[src/rtl/stream_checker_align_line.sv]
// rtl/stream_checker_align_line.sv - LATENCY-deep entry delay line with synchronous clear
//
// Ports:
//   i_clk    : clock
//   i_reset  : synchronous active-high reset, empties the line
//   i_clear  : synchronous clear, empties the line (restart)
//   i_entry  : packed entry entering stage 0
//   o_entry  : entry leaving the line; i_entry itself when LATENCY = 0
module align_line #(
  parameter int ENTRY_W = 18,
  parameter int LATENCY = 1
) (
  input  logic               i_clk,
  input  logic               i_reset,
  input  logic               i_clear,
  input  logic [ENTRY_W-1:0] i_entry,
  output logic [ENTRY_W-1:0] o_entry
);

  // Keep at least one stage so the array is always legal; it is bypassed at LATENCY = 0.
  localparam int DEPTH = (LATENCY == 0) ? 1 : LATENCY;

  logic [ENTRY_W-1:0] stage_q [DEPTH];

  always_ff @(posedge i_clk) begin
    if (i_reset || i_clear) begin
      for (int i = 0; i < DEPTH; i++) stage_q[i] <= '0;
    end else begin
      stage_q[0] <= i_entry;
      for (int i = 1; i < DEPTH; i++) stage_q[i] <= stage_q[i-1];
    end
  end

  assign o_entry = (LATENCY == 0) ? i_entry : stage_q[DEPTH-1];

endmodule

[config.mk]
export PLATFORM = asap7
export DESIGN_NAME = align_line
export DESIGN_NICKNAME = d
export VERILOG_FILES = /design/src/rtl/stream_checker_align_line.sv
export SDC_FILE = /design/constraint.sdc
export NUM_CORES = 1
export LEC_CHECK = 0
export ABC_AREA = 1
export BUFFER_PORTS_ARGS = -buffer_cell BUFx4_ASAP7_75t_R
export CAP_MARGIN = 20
export CORE_MARGIN = 3
export CORE_UTILIZATION = 45
export CORNER = BC
export DETAILED_ROUTE_END_ITERATION = 16
export GPL_TIMING_DRIVEN = 0
export PLACE_DENSITY = 0.75
export SETUP_SLACK_MARGIN = 40.0
export SLEW_MARGIN = 20
export SYNTH_ARGS = -nofsm -noshare
export SYNTH_HDL_FRONTEND = slang
export SYNTH_SLANG_ARGS = --single-unit
[constraint.sdc]
# times in ps, capacitances in fF
create_clock -name i_clk -period 80 [get_ports i_clk]
set_input_delay 12 -clock i_clk [delete_from_list [all_inputs] [get_ports i_clk]]
set_output_delay 12 -clock i_clk [all_outputs]
set_load 5 [all_outputs]
## After elaboration in Yosys (flattened, before gate mapping)

Memory sizes are Yosys's and may differ from the RTL's.
Cells that the tools add are included.

| storage, ports and cells | value |
|---|---|
| bits in registers | 0 |
| bits in writable memories | 18 |
| input bits | 21 |
| output and inout bits | 18 |
| logic and storage cells | 8 |
| memories | 1 |

Memory list:

| name | words | width | rd ports | clocked after Yosys merged registers in | wr ports | line | RTL |
|---|---|---|---|---|---|---|---|
| stage_q | 1 | 18 | 1 | 0 | 1 | 23 | `logic [ENTRY_W-1:0] stage_q [DEPTH];` |

| operators by class | value |
|---|---|
| muxes and demuxes | 5 |
| reduce and logical (&&, ||, !) cells | 2 |

Operators with widths:

| kind | number |
|---|---|
| 18-bit two-way mux | 1 |
| 18-bit OR reduction | 1 |
| 1-bit two-way mux | 4 |
| 1-bit logical OR | 1 |

## Depth between registers and ports, before layout

| depth | value |
|---|---|
| depth in word-level cells | 4 |
| mapped depth | 3 |
| mapped depth without buffers | 2 |

## Least setup slack after synthesis

Ideal clock, no wire load.

| timing path | value |
|---|---|
| path kind | input to register |
| from | in i_reset |
| to | mem stage_q[0][10] |
| library setup time | 15.2 ps |
| data arrival time | 54.4 ps |
| data required time | 64.8 ps |
| slack | 10.3 ps |
| stages | 3 |
| buffers on the path | 2 |
| path through | BUFx12f > BUFx12f > NOR3x2 |

| on the way | value |
|---|---|
| word-level cells in the longest chain between the ends | 4 |
| elaborated cells between the ends (all ways) | 7 |
| those cells by class | mux: 5; reduce/logical: 2 |

RTL lines:

| element | line | RTL |
|---|---|---|
| start, declared | 14 | `input logic i_reset,` |
| 1-bit logical OR (*) | 26 | `if (i_reset \|\| i_clear) begin` |
| 1-bit two-way mux (on tied branches) | 29, 26 |  |
| 18-bit OR reduction (no source line) / 1-bit two-way mux (equally long branches) | -- |  |
| 18-bit two-way mux (no source line) / 1-bit two-way mux (equally long branches) | -- |  |
| end, declared | 23 |  |

Mark *: on every way between the ends. The rest lies on a longest branch, timed or not.

## Final worst setup path

| timing path | value |
|---|---|
| from | mem stage_q[0][15] |
| to | out o_entry[15] |

| on the way | value |
|---|---|
| word-level cells in the longest chain between the ends | 1 |

RTL lines:

| element | line | RTL |
|---|---|---|
| memory 1 x 18 bit | -- |  |
| end, declared | 17 | `output logic [ENTRY_W-1:0] o_entry` |

No other way between the ends.

==> metrics.log <==
[metrics] outcome: finished, violations left
[metrics] violations in the final reports: negative hold slack, negative setup slack
[metrics] largest registers ranked by flip-flop count: stage_q x18
[metrics] sequential area share after synthesis: 0.435
[metrics] final cycle utilization of the critical path: 1.33
[metrics] Via Count: 640
[metrics] maximum buffer depth of the clock tree: 2
[metrics] number of flip-flops in the largest register: 18
[metrics] Routed M3 length: just under 90 µm
[metrics] Fillers: approximately 120
[metrics] register share of total power: 0.516
[metrics] overall routed net length: approximately 240 µm
[metrics] final hold violations: 12
[metrics] Switching Power: ~0.19 mW
[metrics] die width: approximately 11 µm
[metrics] average wire per cell in the routed design: between 1.5 and 2 µm
[metrics] critical path's largest stage delay: a little over 40 ps
[metrics] global-route usage over all layers: 0.0246
[metrics] pwr/cell area: 38,100 nW/µm²
[metrics] count of cell instances traversed by the critical path: 2
[metrics] mean post-synth cell area: around 0.16 µm²
[metrics] count of synthesis-stage warnings from yosys: 1
[metrics] detailed-routing wirelength on M2: between 60 and 70 µm
[metrics] post-synthesis instance total: 76
[metrics] worst setup path end: o_entry[15]
[metrics] maximum net fanout on the critical path: 1
[metrics] Antenna Nets Post-Route: 0
[metrics] number of clock buffers inserted by TritonCTS: 3
[metrics] kind of cell with the highest combined delay on the critical path: flip-flops
[metrics] Core Footprint: ~25 µm²
[metrics] data arrival time at the worst-slack endpoint: roughly 95 ps
[metrics] tightest hold margin: -9.95 ps
[metrics] number of global-route vias before repair: roughly 720
[metrics] die footprint: ~120 µm²
[metrics] amount of wire on M4 after detailed routing: 43 µm
[metrics] clock tree from TritonCTS: done
[metrics] Worst setup EP type: output pin
[metrics] library cells used by synthesis: 5
[metrics] cts hold-fix bufs: 1
[metrics] final critical-path required period: 107 ps
[metrics] fraction of final layout cells with drive strength greater than 1: 0.621
[metrics] required time of the critical path: 68 ps
[metrics] min-delay worst type: in -> reg
[metrics] hold path startpoint: i_clear
[metrics] critical path class: reg -> out
[metrics] Final Total Pwr: 0.691 mW
[metrics] growth of design area from synthesis to finish: 50.4%
[metrics] Boundary Pins: 39
[metrics] final layout net count: between 100 and 150
[metrics] cell taking the most area after synthesis: DFFHQNx1_ASAP7_75t_R
[metrics] drt first pass iters: 2
[metrics] max-slew violation count: 0
[metrics] Comb power frac: 0.269
[metrics] CTS clk-pin slew, worst paths: 21 ps
[metrics] GRT overflow: 0
[metrics] critical path cell sequence: INVx2 -> BUFx6f
[metrics] Diodes inserted: 0
[metrics] setup repair after global routing missed its margin: true
[metrics] largest register by flop count: stage_q
[metrics] Int Pwr: between 0.4 and 0.5 mW
[metrics] element type at the critical path start: flip-flop
[metrics] instance count after placement with tap cells included: roughly 150
[metrics] overall die height: between 10 and 15 µm
[metrics] origin of the worst setup path: stage_q[0][15]
[metrics] max-cap violations: 0
[metrics] fraction of power spent switching nets: 0.282
[metrics] std cell rows: 18
[metrics] Post-Synthesis Cell Area: 12.1 µm²
[metrics] number of buffers inserted by port buffering: 36
[metrics] initial drt markers: 7
[metrics] first-pass GRT wire length: 367 µm
[metrics] GPL Wtd Cong: approximately 0.46
[metrics] Buf+Inv Stages, Crit Path: 2
[metrics] HPWL after DPL: 218 µm
[metrics] pin count of the biggest net entering global routing: 11
[metrics] slowest cell on the critical path: DFFHQNx1_ASAP7_75t_R
[metrics] DR DRC count: 0
[metrics] sink count of the clock tree: 18
[metrics] non-filler cells, final: 152
[metrics] worst-margin pin slew: approximately 28 ps
[metrics] starting density of the core: 0.484
[metrics] net count of the mapped netlist: 97
[metrics] final setup violation count: 18
[metrics] worst relative slew slack: 0.912
[metrics] Max Freq: 9380 MHz
[metrics] number of setup buffers added after CTS: 0
[metrics] leakage power of the design: around 11 nW
[metrics] Clock power frac: 0.215
[metrics] share of the synthesized area in the top cell type: 0.435
[metrics] smallest setup slack after layout: -26.6 ps
[metrics] largest cells by area after synthesis: DFFHQNx1_ASAP7_75t_R 43%, NOR3x2_ASAP7_75t_R 24%, INVx1_ASAP7_75t_R 13%
[metrics] CTS Root Buffer Type: BUFx2_ASAP7_75t_R
[metrics] Synth Register Bits: 18
[metrics] highest ir drop seen on vdd: around 17 mV
[metrics] detail-routed via count per cell: about 4.2
[metrics] number of levels in the clock H-tree: 1
[layout by cell type (no fill, tap or decap)]
cell                  synthesis  routed
INVx2_ASAP7_75t_R             0      18
INVx1_ASAP7_75t_R            36      18
BUFx4_ASAP7_75t_R             0      18
BUFx6f_ASAP7_75t_R            0      18
DFFHQNx1_ASAP7_75t_R         18      18
NOR3x2_ASAP7_75t_R           10      10
NOR3x1_ASAP7_75t_R            8       8
BUFx12f_ASAP7_75t_R           4       4
BUFx2_ASAP7_75t_R             0       3
BUFx3_ASAP7_75t_R             0       1
[cell usage after synthesis]
master                number
NOR3x1_ASAP7_75t_R         8
DFFHQNx1_ASAP7_75t_R      18
NOR3x2_ASAP7_75t_R        10
INVx1_ASAP7_75t_R         36
BUFx12f_ASAP7_75t_R        4
[per-layer routing]
metal / vias to the layer above / global-route usage / share of wire
M3: 44 / 0.0383 / 0.36
M7: - / 0 / 0
M2: 296 / 0.0368 / 0.27
M1: 277 / - / -
M4: 23 / 0.0212 / 0.18
M6: 0 / 0 / 0
M5: 0 / 0.0285 / 0.18
[final cells by class]
type | count | area (µm²) | area share
buffer | 4 | 1.05 | 0.0578
clock buffer | 3 | 0.219 | 0.0120
inverter | 36 | 1.84 | 0.101
multi-input combinational | 18 | 4.20 | 0.231
sequential | 18 | 5.25 | 0.289
tap | 36 | 1.05 | 0.0578
timing repair buffer | 37 | 4.55 | 0.251
[worst min path at each step]
stage                     slack (ps)  depth (start not counted)        endpoint
final                            -10                          2  stage_q[0][15]
after global routing             -10                          2   stage_q[0][0]
after CTS                        -10                          2  stage_q[0][15]
after detailed placement          26                          2  stage_q[0][17]
after global placement            26                          2  stage_q[0][17]
after floorplan                   13                          2   stage_q[0][0]
[per-stage QoR]
step	setup slack (ps)	TNS (ps)	utilization	area, µm²
global placement	5.43	0	0.684	17.1
finish	-26.6	-465	0.728	18.2
detailed placement	4.73	0	0.684	17.1
CTS	-27.7	-480	0.727	18.1
floorplan	11.0	0	-	12.3
global route	-31.1	-527	0.728	18.2
[power by group through the flow]
stage / Combinational (mW) / Clock, mW / Sequential (mW)
after floorplan: 0.111 / 0 / 0.369
after detailed placement: 0.173 / 0 / 0.369
final: 0.186 / 0.149 / 0.356
after global placement: 0.171 / 0 / 0.369
after CTS: 0.188 / 0.151 / 0.356
after global routing: 0.193 / 0.161 / 0.357
[timing repair]
action | in CTS | in global routing
endpoints found under the setup margin | 18 | 24
resized for setup | 36 | 1
hold endpoints to repair | 8 | 12
[logic make-up after synthesis]
family        Yosys count  synth area share
buf+inv                40             0.217
flops                  18             0.435
simple gates           18             0.348
Power figures use the tool's default switching activity.
